===== config.mk =====
export PLATFORM = ihp-sg13g2
export DESIGN_NAME = el_sync_src
export DESIGN_NICKNAME = d
export VERILOG_FILES = /design/src/rtl/el_sync_src_pkg.sv /design/src/rtl/el_sync_src_ack_sync.sv /design/src/rtl/el_sync_src.sv
export SDC_FILE = /design/constraint.sdc
export NUM_CORES = 1
export LEC_CHECK = 0
export BUFFER_PORTS_ARGS = -buffer_cell sg13g2_buf_2
export CORE_ASPECT_RATIO = 1.1
export CORE_MARGIN = 35
export CORE_UTILIZATION = 52
export CTS_BUF_LIST = sg13g2_buf_8
export DETAILED_ROUTE_END_ITERATION = 6
export GPL_TIMING_DRIVEN = 0
export PLACE_DENSITY_LB_ADDON = 0.05
export SLEW_MARGIN = 20
export SYNTH_ARGS = -nofsm -noshare
export SYNTH_HDL_FRONTEND = slang
export SYNTH_HIERARCHICAL = 1
export SYNTH_SLANG_ARGS = --single-unit

===== constraint.sdc =====
create_clock -name clk -period 0.8 [get_ports clk]
set_input_delay 0 -clock clk [delete_from_list [all_inputs] [get_ports clk]]
set_output_delay 0 -clock clk [all_outputs]
set_load 0.05 [all_outputs]

===== src/rtl/el_sync_src_pkg.sv =====
// Shared constants, FSM state type and rail helper for the dual-rail source stage.
package el_sync_src_pkg;

  localparam int RAIL_NUM = 2;
  localparam int IN_NUM   = 3;

  localparam int RAIL_F = 0;
  localparam int RAIL_T = 1;

  typedef enum logic {
    ST_IDLE = 1'b0,
    ST_WAIT = 1'b1
  } state_t;

  // Toggle mask for one link: bit value v flips rail v, the other rail holds.
  function automatic logic [RAIL_NUM-1:0] rail_flip(input logic v);
    logic [RAIL_NUM-1:0] mask;
    mask = '0;
    if (v) mask[RAIL_T] = 1'b1;
    else   mask[RAIL_F] = 1'b1;
    return mask;
  endfunction

endpackage


===== src/rtl/el_sync_src_ack_sync.sv =====
// One-bit multi-stage synchroniser for a two-phase ack arriving from the self-timed adder.
module el_ack_sync #(
  parameter int SYNC_STAGES = 2
) (
  input  logic clk,
  input  logic rst_n,
  input  logic ack_i,
  output logic ack_o
);

  logic [SYNC_STAGES-1:0] sync_q;
  logic [SYNC_STAGES-1:0] sync_d;

  // Shift the raw ack in at the bottom of the chain.
  always_comb begin
    sync_d = {sync_q[SYNC_STAGES-2:0], ack_i};
  end

  // Synchroniser flops, cleared by the async reset.
  always_ff @(posedge clk or negedge rst_n) begin
    if (!rst_n) sync_q <= '0;
    else        sync_q <= sync_d;
  end

  assign ack_o = sync_q[SYNC_STAGES-1];

endmodule


===== src/rtl/el_sync_src.sv =====
// Clocked source for the dual-rail full-adder pipeline: buffers operand words and
// launches each one as a two-phase dual-rail token on links A/B/C, one at a time.
//
//   state   | meaning
//   --------+--------------------------------------------------------------
//   ST_IDLE | no token outstanding; launch FIFO head when one is queued
//   ST_WAIT | token in flight; wait for all three synced acks to equal phase
module el_sync_src
  import el_sync_src_pkg::*;
#(
  parameter int FIFO_DEPTH  = 4,
  parameter int SYNC_STAGES = 2
) (
  input  logic                          clk,
  input  logic                          rst,
  input  logic                          in_valid,
  output logic                          in_ready,
  input  logic [IN_NUM-1:0]             in_data,
  output logic [RAIL_NUM-1:0]           out_a,
  output logic [RAIL_NUM-1:0]           out_b,
  output logic [RAIL_NUM-1:0]           out_c,
  input  logic                          ack_a_i,
  input  logic                          ack_b_i,
  input  logic                          ack_c_i,
  output logic [$clog2(FIFO_DEPTH):0]   level,
  output logic                          busy,
  output logic                          err
);

  localparam int PW = $clog2(FIFO_DEPTH);
  localparam int LW = PW + 1;
  localparam logic [PW-1:0] PTR_ONE  = PW'(1);
  localparam logic [LW-1:0] LVL_ONE  = LW'(1);
  localparam logic [LW-1:0] LVL_FULL = LW'(FIFO_DEPTH);

  state_t                state_q, state_d;
  logic [IN_NUM-1:0]     mem_q [FIFO_DEPTH];
  logic [IN_NUM-1:0]     mem_d [FIFO_DEPTH];
  logic [PW-1:0]         wr_ptr_q, wr_ptr_d;
  logic [PW-1:0]         rd_ptr_q, rd_ptr_d;
  logic [LW-1:0]         level_q, level_d;
  logic                  in_ready_q, in_ready_d;
  logic [RAIL_NUM-1:0]   out_a_q, out_a_d;
  logic [RAIL_NUM-1:0]   out_b_q, out_b_d;
  logic [RAIL_NUM-1:0]   out_c_q, out_c_d;
  logic                  phase_q, phase_d;
  logic                  err_q, err_d;
  logic [2:0]            matched_q, matched_d;

  logic [2:0]            ack_s;
  logic [2:0]            phase_vec;
  logic [IN_NUM-1:0]     head;
  logic                  wr_en;
  logic                  launch;

  el_ack_sync #(.SYNC_STAGES(SYNC_STAGES)) u_sync_a (
    .clk(clk), .rst_n(rst), .ack_i(ack_a_i), .ack_o(ack_s[0])
  );
  el_ack_sync #(.SYNC_STAGES(SYNC_STAGES)) u_sync_b (
    .clk(clk), .rst_n(rst), .ack_i(ack_b_i), .ack_o(ack_s[1])
  );
  el_ack_sync #(.SYNC_STAGES(SYNC_STAGES)) u_sync_c (
    .clk(clk), .rst_n(rst), .ack_i(ack_c_i), .ack_o(ack_s[2])
  );

  // FIFO bookkeeping, token launch, ack completion and protocol error detection.
  always_comb begin
    wr_en     = in_valid && in_ready_q;
    launch    = (state_q == ST_IDLE) && (level_q != '0);
    head      = mem_q[rd_ptr_q];
    phase_vec = {3{phase_q}};

    state_d   = state_q;
    mem_d     = mem_q;
    wr_ptr_d  = wr_ptr_q;
    rd_ptr_d  = rd_ptr_q;
    level_d   = level_q;
    out_a_d   = out_a_q;
    out_b_d   = out_b_q;
    out_c_d   = out_c_q;
    phase_d   = phase_q;
    err_d     = err_q;
    matched_d = matched_q;

    if (wr_en) begin
      mem_d[wr_ptr_q] = in_data;
      wr_ptr_d        = wr_ptr_q + PTR_ONE;
    end
    if (launch) rd_ptr_d = rd_ptr_q + PTR_ONE;

    case ({wr_en, launch})
      2'b10:   level_d = level_q + LVL_ONE;
      2'b01:   level_d = level_q - LVL_ONE;
      default: level_d = level_q;
    endcase
    // Registered so it can never combine with a same-edge pop while full.
    in_ready_d = (level_d != LVL_FULL);

    case (state_q)
      ST_IDLE: begin
        if (ack_s != phase_vec) err_d = 1'b1;
        if (launch) begin
          out_a_d   = out_a_q ^ rail_flip(head[0]);
          out_b_d   = out_b_q ^ rail_flip(head[1]);
          out_c_d   = out_c_q ^ rail_flip(head[2]);
          phase_d   = ~phase_q;
          matched_d = '0;
          state_d   = ST_WAIT;
        end
      end
      ST_WAIT: begin
        // A link that already acked must not move again within the same token.
        if ((matched_q & (ack_s ^ phase_vec)) != '0) err_d = 1'b1;
        matched_d = matched_q | ~(ack_s ^ phase_vec);
        if (ack_s == phase_vec) state_d = ST_IDLE;
      end
      default: state_d = ST_IDLE;
    endcase
  end

  // State, FIFO and rail registers; reset drops any queued or in-flight token.
  always_ff @(posedge clk or negedge rst) begin
    if (!rst) begin
      state_q    <= ST_IDLE;
      for (int i = 0; i < FIFO_DEPTH; i++) mem_q[i] <= '0;
      wr_ptr_q   <= '0;
      rd_ptr_q   <= '0;
      level_q    <= '0;
      in_ready_q <= 1'b0;
      out_a_q    <= '0;
      out_b_q    <= '0;
      out_c_q    <= '0;
      phase_q    <= 1'b0;
      err_q      <= 1'b0;
      matched_q  <= '0;
    end else begin
      state_q    <= state_d;
      mem_q      <= mem_d;
      wr_ptr_q   <= wr_ptr_d;
      rd_ptr_q   <= rd_ptr_d;
      level_q    <= level_d;
      in_ready_q <= in_ready_d;
      out_a_q    <= out_a_d;
      out_b_q    <= out_b_d;
      out_c_q    <= out_c_d;
      phase_q    <= phase_d;
      err_q      <= err_d;
      matched_q  <= matched_d;
    end
  end

  assign in_ready = in_ready_q;
  assign level    = level_q;
  assign busy     = (state_q == ST_WAIT);
  assign err      = err_q;
  assign out_a    = out_a_q;
  assign out_b    = out_b_q;
  assign out_c    = out_c_q;

endmodule


# [Word level (Yosys, flattened, before mapping)]
# Cells that the tools add are included.
[totals] register_bits=38 latchBits=0 mem_bits_rw=0 mem_bits_ro=0 out_inout_bits=12 n_memories=0
[op_classes] add_sub_neg=4 multipliers=0 div=0 order_cmp=3 eq_ne=8 shifts=0 muxes=33 bitwise_logic=11 reduce_logical=7
[op_table] op="1-bit two-way mux" count=22
[op_table] op="12-bit bitwise mux" count=1
[op_table] op="3-bit two-way mux" count=4
[op_table] op="3-bit case mux with 2 select lines" count=2
[op_table] op="3-bit binary-select mux with 2-bit select" count=1
[op_table] op="3-bit demux with 2-bit select" count=1
[op_table] op="3-bit >= comparator (second input constant)" count=2
[op_table] op="2-bit inverter with 3-bit output" count=2
[op_table] op="3-bit nonzero test" count=2
[op_table] op="2-bit bitwise XOR" count=3
[op_table] op="2-bit by 1-bit adder with 2-bit output (second input constant)" count=2
[op_table] op="2-bit by 1-bit != test with 1-bit output (second input constant)" count=2
[op_table] op="1-bit case mux with 2 select lines" count=2
[op_table] op="2-bit AND reduction" count=2
[op_table] op="3-bit by 1-bit adder with 3-bit output (second input constant)" count=1
[op_table] op="3-bit bitwise AND" count=1
[op_table] op="3-bit == test" count=1
[op_table] op="1-bit logical AND" count=3
[op_table] op="3-bit by 1-bit < comparator with 1-bit output (second input constant)" count=1
[op_table] op="3-bit != test" count=1
[op_table] op="3-bit != test (second input constant)" count=1
[op_table] op="3-bit inverter" count=1
[op_table] op="3-bit bitwise OR" count=1
[op_table] op="3-bit by 1-bit subtractor with 3-bit output (second input constant)" count=1
[op_table] op="other kinds (5)" count=6

# [Logic depth before layout (Yosys ltp)]
# Gate-level depths: netlist of run 1.
[logic_depth] depth_word=8 ltp_mapped=5

# [Cells and area by module]
# The synthesis of run 1 kept the hierarchy.
[modules_own_cells] module="el_sync_src" n_inst=1 cells_each=125 area_per_inst_um2=2748.7 seq_area_each_um2=1567.6
[modules_own_cells] module="el_ack_sync" n_inst=3 cells_each=2 area_per_inst_um2=98.0 seq_area_each_um2=98.0

# [Worst setup path after synthesis of run 1]
# No wires, ideal clock.
[synth_path] kind="register to register" from="register in_ready_q (netlist: in_ready)" to="register mem_q[6] (netlist bit)" setup_time_ns=0.122 arrival_ns=0.878 slack_ns=-0.199 stages_incl_launch_ff=4 path_buffers=0 period_less_slack_ns=0.999 cell_sequence="dfrbpq_1 nand3_1 nor2_1 mux2_1"
[synth_via] elab_chain_cells=1
[synth_lines] item="from (decl)" line="el_sync_src.sv:42" rtl="logic in_ready_q, in_ready_d;"
[synth_lines] item="from (signal assigned)" line="el_sync_src.sv:142" rtl="in_ready_q <= in_ready_d;"
[synth_lines] item="1-bit logical AND" line="el_sync_src.sv:68" rtl="wr_en = in_valid && in_ready_q;"
[synth_lines] item="to (signal assigned)" line="el_sync_src.sv:138" rtl="mem_q <= mem_d;"
[synth_lines] item="to (decl)" line="el_sync_src.sv:37" rtl="logic [IN_NUM-1:0] mem_q [FIFO_DEPTH];"
# No other way between the ends.
# A chain may end at the register's enable or synchronous reset.

# [Final worst setup path of run 1]
[layout_path] from="register in_ready_q (netlist: in_ready)" to="register in_ready_q (netlist: in_ready)"
[layout_via] elab_chain_cells=4 word_cells_on_any_way=5 classes_between="eq/ne (3); mux (1); reduce/logical (1)"
[layout_lines] item="1-bit logical AND (*)" line="el_sync_src.sv:68"
[layout_lines] item="2-bit by 1-bit == test with 1-bit output / 2-bit == test (equally long branches)" line="el_sync_src.sv:91" rtl="case ({wr_en, launch})"
[layout_lines] item="3-bit case mux with 2 select lines (*)" line="el_sync_src.sv:91"
[layout_lines] item="3-bit != test (*)" line="el_sync_src.sv:97" rtl="in_ready_d = (level_d != LVL_FULL);"
[layout_lines] item="net in_ready_d" line="el_sync_src.sv:42"
# Mark *: on every way through the listed nets, which the timed path passes. The rest lies on a longest branch.

==> impl_metrics.py, run 1 <==
metrics = {
    "run_status": {
        "run_status": "finished, violations left",
        "violations": "setup timing",
    },
    "synthesis": {
        "synth.area.mux_share_pct": 11.1,
        "syn_area_um2": 3040,
        "syn_avg_cell_area_um2": 23.2,
        "synth_xor_area_share_pct": 8.11,
        "synth.distinct_cells": 27,
        "synthCells": 131,
        "synth_simple_gate_area_share_pct": 11.1,
        "synth_compound_area_share_pct": 4.29,
        "synth_seq_cells": 38,
        "synth_comb_area_leader": "multiplexers",
        "syn_nets": 140,
        "yosysSeqAreaShare_pct": 61.2,
        "synth_warnings": 6,
    },
    "global_routing": {
        "gr-total-overflow": 0,
        "grt_util_metal2_pct": 8.90,
        "metal4_usage_pct": 0,
        "grt_pass1_wl_um": 7710,
        "antenna_found_initial": 0,
        "grt_start_max_net_pins": 9,
        "grtUsagemetal3_pct": 5.10,
        "grt_most_used_layer": "Metal2",
        "grt_util_all_layers_pct": 3.40,
        "first_global_vias": 1188,
    },
    "timing": {
        "grt_setup_unrepaired": "true",
        "tightest_slew_ns": 0.224,
        "setup_viol_count_final": 13,
        "finalHoldViolations": 0,
        "worst_slack_ns": -0.0702,
        "period_share_pct": 109,
        "timing.final.crit_period_ns": 0.870,
        "drv_fanout": 0,
        "holdWs_ns": 0.0443,
        "fmax_ghz": 1.15,
        "relSlewSlack_pct": 91.0,
        "skew_ns": 0.00212,
        "tns_ns": -0.368,
        "report.final.slew_viol_count": 0,
    },
    "final_layout": {
        "syn_to_final_growth_pct": 26.5,
        "final_nets": 198,
        "utilization_pct": 70.2,
        "design_area_um2": 3850,
        "layout_common_cells": "30 x buf_2, 29 x dfrbpq_1, 14 x inv_1",
        "fill_cells": 228,
        "drive_above_1_share_pct": 38.1,
        "regArea_um2": 1880,
        "multi_input_area_um2": 1110,
        "diodes": 0,
        "mostFrequentLayoutCell": "buf_2",
    },
    "detailed_routing": {
        "vias": 1133,
        "routed_via_density": 5.84,
        "drt_pre_antenna_iters": 4,
        "routed_wl_um": 5160,
        "drc": 0,
        "wl_per_cell_um": 26.6,
        "ant_nets": 0,
        "drt-initial-drc-count": 80,
    },
    "power": {
        "irDropWorstVdd_v": 0.0187,
        "p_per_area_nw_per_um2": 2130,
        "seq_power_share_pct": 49.0,
        "leakagePower_nw": 137,
        "p_int_mw": 5.96,
        "clkPwrFrac_pct": 16.7,
        "comb_power_share_pct": 34.3,
        "finalPower_mw": 8.19,
        "swShare_pct": 27.3,
        "power_switching_mw": 2.23,
    },
    "cts": {
        "cts_tree": "built",
        "cts-htree-levels": 3,
        "insertion_delay_ns": 0.17,
        "cts_root_buf": "buf_8",
        "cts_buffers": 9,
        "cts_sinks": 38,
        "clockBufferDepth": 2,
        "clk_pin_slew_ns": 0.03,
    },
    "flow_run": {
        "drv_cap": 0,
    },
    "floorplan": {
        "die_y_um": 150,
        "ios": 21,
        "rows": 20,
        "die-area_um2": 21500,
        "n_tap_cell": 0,
        "die_x_um": 143,
        "start_util_pct": 55.5,
        "core_area_um2": 5480,
    },
    "critical_path": {
        "rrSetupSlack_ns": -0.07,
        "cp_common_cell": "buf_2",
        "cp_slowest_stage_delay_ns": 0.20,
        "cp_cell_sequence": "buf_2 > nand4_1 > buf_2 > buf_1 > o21ai_1 > a21oi_1",
        "cpMaxStageDelayCell": "dfrbpq_2",
        "critPathRequiredTime_ns": 0.85,
        "cp_max_fo": 4,
        "crit_path_end_kind": "flip-flop",
        "cp.arrival_ns": 0.92,
        "critPathLaunchType": "flip-flop",
        "critPathKind": "flip-flop to flip-flop",
    },
    "placed_design": {
        "hpwlAfterDp_um": 3630,
        "gp_congestion": 0.476,
        "portBuffers": 20,
        "placed_cell_area_um2": 3320,
    },
    "hold_path": {
        "hold_class": "input pin to flip-flop",
    },
}
## critical path: cells and delay by family (launching register included)
kind	cells	cell delay, ns
flip-flops	1	0.20
AO/OA/AOI/OAI	2	0.17
buffers and inverters	3	0.27
AND/OR/NAND/NOR	1	0.10
## synthesized netlist by cell type
master    number  area share [%]
a21oi_1        6             1.8
a221oi_1       1            0.48
a22oi_1        4             1.4
buf_4          1            0.48
buf_8          3             2.3
dfrbpq_1      38              61
inv_1          8             1.4
mux2_1         9             5.4
mux2_2         3             2.0
mux4_1         3             3.8
nand2_1        7             1.7
nand2_2        1            0.36
nand2b_1       4             1.2
nand3_1        4             1.2
nand3b_1       1            0.42
nand4_1        3             1.1
nor2_1         6             1.4
nor2b_1        2            0.60
nor3_1         2            0.60
nor3_2         2             1.1
nor4_1         1            0.36
o21ai_1        2            0.60
or2_1          1            0.30
or2_2          1            0.36
or4_1          1            0.48
xnor2_1       13             6.2
xor2_1         4             1.9
## power by group through the flow
stage | Clock (mW) | Sequential, mW | Combinational, mW
after global placement | 0 | 4.05 | 2.32
after floorplan | 0 | 4.40 | 1.46
final | 1.37 | 4.01 | 2.81
after CTS | 1.38 | 4.01 | 2.69
after detailed placement | 0 | 4.07 | 2.38
after global routing | 1.46 | 4.07 | 3.02
## cells by family (layout without fill, tap and decap cells)
logic type / count (synthesis) / count (layout)
AO/OA/AOI/OAI: 13 / 13
XOR/XNOR: 17 / 17
buffers and inverters: 12 / 75
flip-flops: 38 / 38
multiplexers: 15 / 15
AND/OR/NAND/NOR: 36 / 36
## area by class of cell
class,instances,share of cell area (%)
multi-input cells,81,28.8
flip-flops and latches,38,48.8
clock buffers,9,5.52
plain buffers,2,0.990
clock inverters,7,0.990
repair buffers,49,13.8
inverters,8,1.18
## metal layers
metal / part of all wire, % / wire (µm)
Metal5: 0 / 0
Metal4: 0.83 / 43
Metal3: 42 / 2150
Metal2: 57 / 2970
## sequential cells by signal (all words and copies together) (netlist names)
signal,flops
mem_q,12
level,3
matched_q,3
out_a,2
out_b,2
out_c,2
rd_ptr_q,2
u_sync_a/sync_q,2
u_sync_b/sync_q,2
u_sync_c/sync_q,2
wr_ptr_q,2
busy,1
err,1
in_ready,1
phase_q,1
## path summary, 6_finish.rpt
kind,depth (start not counted),from,endpoint
worst max-delay path,6,in_ready,in_ready
worst min-delay path,2,in_data[1],mem_q[4]
worst max register to register,6,in_ready,in_ready
worst min register to register,0,u_sync_c/sync_q[0],u_sync_c/sync_q[1]
max in group asynchronous,5,rst,out_c[1]
min in group asynchronous,2,rst,u_sync_c/sync_q[1]
## metrics by stage
stage / instances / setup slack (ns)
after floorplan: 131 / -0.0802
after global routing: 194 / -0.113
after CTS: 191 / -0.0413
final: 194 / -0.0702
after detailed placement: 159 / -0.331
after global placement: 151 / -0.0980
## what timing repair did
item / in CTS / in global routing
endpoints found under the setup margin: 38 / 24
gates resized for setup: 16 / 10
hold buffers: 3 / 0
setup buffers: 15 / 5
endpoints found under the hold margin: 3 / 0
pin swaps: 12 / 11
(Power assumes the default switching activity.)
==> run 2, diff against run 1 <==
--- a/config.mk
+++ b/config.mk
@@ -8,8 +8,8 @@
 export BUFFER_PORTS_ARGS = -buffer_cell sg13g2_buf_2
 export CORE_ASPECT_RATIO = 1.1
 export CORE_MARGIN = 35
-export CORE_UTILIZATION = 52
-export CTS_BUF_LIST = sg13g2_buf_8
+export CORE_UTILIZATION = 51
+export CTS_BUF_LIST = sg13g2_buf_16
 export DETAILED_ROUTE_END_ITERATION = 6
 export GPL_TIMING_DRIVEN = 0
 export PLACE_DENSITY_LB_ADDON = 0.05
==> impl_metrics.py, run 2 (synthesis results as in run 1) <==
metrics = {
    "timing": {
        "fmax_ghz": 1.19,
        "tightest_slew_ns": 0.241,
        "timing.final.crit_period_ns": 0.843,
        "period_share_pct": 105,
        "grt_setup_unrepaired": "true",
        "skew_ns": 0.00189,
        "setup_viol_count_final": 13,
        "report.final.slew_viol_count": 0,
        "relSlewSlack_pct": 90.4,
        "worst_slack_ns": -0.0434,
        "finalHoldViolations": 0,
        "tns_ns": -0.375,
        "drv_fanout": 0,
    },
    "detailed_routing": {
        "ant_nets": 0,
        "vias": 1147,
        "drt-initial-drc-count": 72,
        "routed_wl_um": 5090,
        "wl_per_cell_um": 26.5,
        "routed_via_density": 5.97,
        "drc": 0,
        "drt_pre_antenna_iters": 4,
    },
    "cts": {
        "insertion_delay_ns": 0.16,
        "cts_buffers": 9,
        "cts_sinks": 38,
        "cts_tree": "built",
        "cts_root_buf": "buf_16",
        "clockBufferDepth": 2,
        "cts-htree-levels": 3,
        "clk_pin_slew_ns": 0.02,
    },
    "final_layout": {
        "largest_register": "mem_q",
        "largest_reg_flops": 12,
        "mostFrequentLayoutCell": "dfrbpq_1",
        "syn_to_final_growth_pct": 31.4,
        "diodes": 0,
        "fill_cells": 224,
        "layout_common_cells": "28 x dfrbpq_1, 25 x buf_2, 16 x buf_1",
        "drive_above_1_share_pct": 35.9,
        "final_nets": 196,
    },
    "global_routing": {
        "first_global_vias": 1199,
        "grt_start_max_net_pins": 9,
        "grt_pass1_wl_um": 7760,
        "gr-total-overflow": 0,
        "antenna_found_initial": 0,
        "grt_util_all_layers_pct": 3.38,
    },
    "floorplan": {
        "rows": 20,
        "ios": 21,
        "core_area_um2": 5550,
        "die_y_um": 151,
        "die_x_um": 144,
        "n_tap_cell": 0,
        "start_util_pct": 54.8,
        "die-area_um2": 21700,
    },
    "critical_path": {
        "crit_end": "mem_q[1]",
        "r2r_end": "mem_q[1]",
        "r2r-start": "in_ready",
        "reg2reg_depth": 3,
        "worst-path-buf-inv": 0,
        "startpoint": "in_ready",
        "crit_path_end_kind": "flip-flop",
        "critPathKind": "flip-flop to flip-flop",
        "path_depth": 3,
        "cp_slowest_stage_delay_ns": 0.22,
        "cp.arrival_ns": 0.88,
        "crit_family": "simple AND/OR/NAND/NOR gates",
        "cp_cell_sequence": "nand3_1 > or2_2 > mux2_2",
        "critPathRequiredTime_ns": 0.84,
        "cp_max_fo": 3,
        "rrSetupSlack_ns": -0.04,
        "critPathLaunchType": "flip-flop",
        "cpMaxStageDelayCell": "or2_2",
    },
    "run_status": {
        "run_status": "finished, violations left",
        "violations": "setup timing",
    },
    "placed_design": {
        "hpwlAfterDp_um": 3620,
        "pre_cts_ws_ns": -0.338,
        "portBuffers": 20,
        "gp_congestion": 0.476,
    },
    "power": {
        "irDropWorstVdd_v": 0.0221,
        "leakagePower_nw": 136,
        "p_per_area_nw_per_um2": 2250,
    },
    "hold_path": {
        "hold_class": "input pin to flip-flop",
    },
    "flow_run": {
        "drv_cap": 0,
    },
}
[run 2: cell count changes in the layout (fill, tap and decap cells not counted), sizes merged]
cell  change
buf       -2
[run 2: final cells by class]
class / count / area [µm²] / share of cell area, %
Multi-Input combinational cell: 81 / 1100 / 27.6
Buffer: 2 / 38.1 / 0.953
Clock inverter: 7 / 38.1 / 0.953
Timing Repair Buffer: 47 / 484 / 12.1
Sequential cell: 38 / 1880 / 47.0
Clock buffer: 9 / 408 / 10.2
Inverter: 8 / 45.4 / 1.13
[run 2: through the flow]
| stage | util, % | hold WS [ns] | instance area (µm²) | power, mW | instances |
|---|---|---|---|---|---|
| after global placement | 58.7 | 0.0913 | 3260 | 6.37 | 151 |
| after detailed placement | 59.7 | 0.0915 | 3320 | 6.46 | 159 |
| final | 72.0 | 0.0595 | 4000 | 9.00 | 192 |
| after global routing | 72.0 | 0.0546 | 4000 | 9.36 | 192 |
| after CTS | 71.1 | 0.0496 | 3950 | 8.97 | 189 |
| after floorplan | - | 0.0322 | 3080 | 5.86 | 131 |
[run 2: worst min path at each step]
stage                    start                 end  slack, ns  cells after the start
floorplan              ack_a_i  u_sync_a/sync_q[0]       0.03                      0
global placement       ack_a_i  u_sync_a/sync_q[0]       0.09                      1
detailed placement     ack_b_i  u_sync_b/sync_q[0]       0.09                      1
CTS                 in_data[1]            mem_q[7]       0.05                      2
global route        in_data[2]            mem_q[5]       0.05                      2
finish              in_data[1]            mem_q[7]       0.06                      2
[run 2: power breakdown]
group	internal (mW)	total, mW	switching, mW
Sequential	3.69	4.02	0.324
Clock	1.66	2.29	0.635
Combinational	1.33	2.69	1.36
[run 2: layer usage]
layer | wire length, µm | track usage [%] | vias to the layer above
Metal2 | 2930 | 8.90 | 528
Metal4 | 49 | 0 | 0
Metal3 | 2110 | 5.03 | 13
Metal1 | - | - | 606
Metal5 | 0 | 0 | -
[run 2: repair_timing]
action	CTS	global route
resized for setup	15	10
endpoints found under the hold margin	3	0
setup endpoints to repair	38	33
pin swaps	13	11
setup buffers	13	4
hold buffers	3	0
[run 2: worst register-to-register path, stage delays in order, from the launching register on]
cell and delay (ns):
dfrbpq_2 0.20, nand3_1 0.15, or2_2 0.22, mux2_2 0.16
==> run 3, diff against run 2 <==
--- a/config.mk
+++ b/config.mk
@@ -8,10 +8,9 @@
 export BUFFER_PORTS_ARGS = -buffer_cell sg13g2_buf_2
 export CORE_ASPECT_RATIO = 1.1
 export CORE_MARGIN = 35
-export CORE_UTILIZATION = 51
+export CORE_UTILIZATION = 23
 export CTS_BUF_LIST = sg13g2_buf_16
 export DETAILED_ROUTE_END_ITERATION = 6
-export GPL_TIMING_DRIVEN = 0
 export PLACE_DENSITY_LB_ADDON = 0.05
 export SLEW_MARGIN = 20
 export SYNTH_ARGS = -nofsm -noshare
==> impl_metrics.py, run 3 (synthesis results as in run 1) <==
metrics = {
    "floorplan": {
        "n_tap_cell": 0,
        "ios": 21,
        "die_x_um": 180,
        "start_util_pct": 23.7,
        "rows": 31,
        "die_y_um": 191,
        "die-area_um2": 34300,
        "core_area_um2": 12800,
    },
    "global_routing": {
        "first_global_vias": 1216,
        "gr-total-overflow": 0,
        "antenna_found_initial": 0,
        "grt_start_max_net_pins": 9,
        "grt_pass1_wl_um": 8520,
        "grt_util_all_layers_pct": 2.37,
    },
    "final_layout": {
        "diodes": 0,
        "fin_cells": 195,
        "largest_reg_flops": 12,
        "final_nets": 200,
        "design_area_um2": 4000,
        "layout_common_cells": "30 x dfrbpq_1, 23 x buf_2, 21 x buf_1",
        "drive_above_1_share_pct": 32.3,
        "syn_to_final_growth_pct": 31.6,
        "fill_cells": 840,
        "mostFrequentLayoutCell": "dfrbpq_1",
        "largest_register": "mem_q",
    },
    "timing": {
        "drv_fanout": 0,
        "tightest_slew_ns": 0.227,
        "fmax_ghz": 1.19,
        "holdWs_ns": 0.0555,
        "report.final.slew_viol_count": 0,
        "finalHoldViolations": 0,
        "relSlewSlack_pct": 91.0,
        "grt_setup_unrepaired": "true",
        "period_share_pct": 105,
        "worst_slack_ns": -0.0431,
        "timing.final.crit_period_ns": 0.843,
        "setup_viol_count_final": 15,
        "skew_ns": 0.00115,
    },
    "cts": {
        "insertion_delay_ns": 0.16,
        "clk_pin_slew_ns": 0.02,
        "cts_tree": "built",
        "clockBufferDepth": 2,
        "cts_root_buf": "buf_16",
        "cts_buffers": 9,
        "cts-htree-levels": 3,
        "cts_sinks": 38,
    },
    "critical_path": {
        "cp_cell_sequence": "nor3_2 > or2_1 > buf_8 > nor2_2 > xor2_1",
        "critPathRequiredTime_ns": 0.84,
        "cp_max_fo": 5,
        "critPathLaunchType": "flip-flop",
        "cp.arrival_ns": 0.88,
        "crit_path_end_kind": "flip-flop",
        "crit_family": "simple AND/OR/NAND/NOR gates",
        "critPathKind": "flip-flop to flip-flop",
        "cpMaxStageDelayCell": "dfrbpq_2",
        "cp_slowest_stage_delay_ns": 0.20,
        "worst-path-buf-inv": 1,
    },
    "placed_design": {
        "gp_congestion": 0.478,
        "hpwlAfterDp_um": 4280,
        "placed_cell_area_um2": 3420,
        "portBuffers": 20,
        "pre_cts_ws_ns": -0.0515,
        "dp.cells": 172,
    },
    "detailed_routing": {
        "wl_per_cell_um": 28.8,
        "routed_wl_um": 5610,
        "drt-initial-drc-count": 53,
        "drt_pre_antenna_iters": 4,
        "vias": 1110,
        "routed_via_density": 5.69,
        "ant_nets": 0,
        "drc": 0,
    },
    "power": {
        "p_per_area_nw_per_um2": 2240,
        "leakagePower_nw": 580,
        "irDropWorstVdd_v": 0.0207,
        "finalPower_mw": 8.96,
    },
    "run_status": {
        "violations": "setup timing",
        "run_status": "finished, violations left",
    },
    "flow_run": {
        "drv_cap": 0,
    },
    "hold_path": {
        "hold_class": "input pin to flip-flop",
    },
}
run 3: changes by cell type in the layout (fill, tap and decap cells not counted), sizes merged:
cell,previous run,this run
inv,15,14
buf,55,59
run 3: stage by stage:
step                      utilization, %  TNS [ns]
after floorplan                        -    -0.745
after global routing                31.2     -1.42
after global placement              26.5    -0.270
after detailed placement            26.7    -0.478
final                               31.2    -0.301
after CTS                           30.7    -0.201
run 3: worst paths after layout:
kind                                     from            endpoint  slack [ns]  depth (start not counted)
max in group asynchronous                 rst            mem_q[5]        0.33                          3
min in group asynchronous                 rst         wr_ptr_q[1]        0.09                          1
hold / removal                     in_data[2]            mem_q[8]        0.06                          2
setup / recovery                     level[0]            out_c[0]       -0.04                          5
setup reg to reg                     level[0]            out_c[0]       -0.04                          5
hold reg to reg            u_sync_b/sync_q[0]  u_sync_b/sync_q[1]        0.19                          0
run 3: power breakdown:
part           internal (mW)  switching (mW)
registers               3.68           0.383
clock network           1.65           0.650
logic                   1.29            1.29
run 3: repair_timing:
item	in CTS	in global routing
hold endpoints to repair	3	0
setup buffers	1	4
gates cloned	0	0
pin swaps	3	12
hold buffers	3	0
endpoints found under the setup margin	18	26
gates resized for setup	3	7
run 3: final cells by class:
| type | instances | area, µm² | area share (%) |
|---|---|---|---|
| Clock inverter | 6 | 32.7 | 0.816 |
| Sequential cell | 38 | 1880 | 46.9 |
| Clock buffer | 9 | 408 | 10.2 |
| Multi-Input combinational cell | 81 | 1100 | 27.5 |
| Inverter | 8 | 43.5 | 1.09 |
| Timing Repair Buffer | 53 | 543 | 13.5 |
run 3: per-layer routing:
| layer | vias to the layer above | global-route usage (%) | wire, µm |
|---|---|---|---|
| Metal3 | 8 | 3.75 | 2370 |
| Metal1 | 611 | - | - |
| Metal4 | 0 | 0 | 36 |
| Metal5 | - | 0 | 0 |
| Metal2 | 491 | 5.93 | 3210 |
run 3: worst reg2reg max path: stages, from the launching register on:
cell	delay, ns
dfrbpq_2	0.20
nor3_2	0.14
or2_1	0.16
buf_8	0.10
nor2_2	0.03
xor2_1	0.09
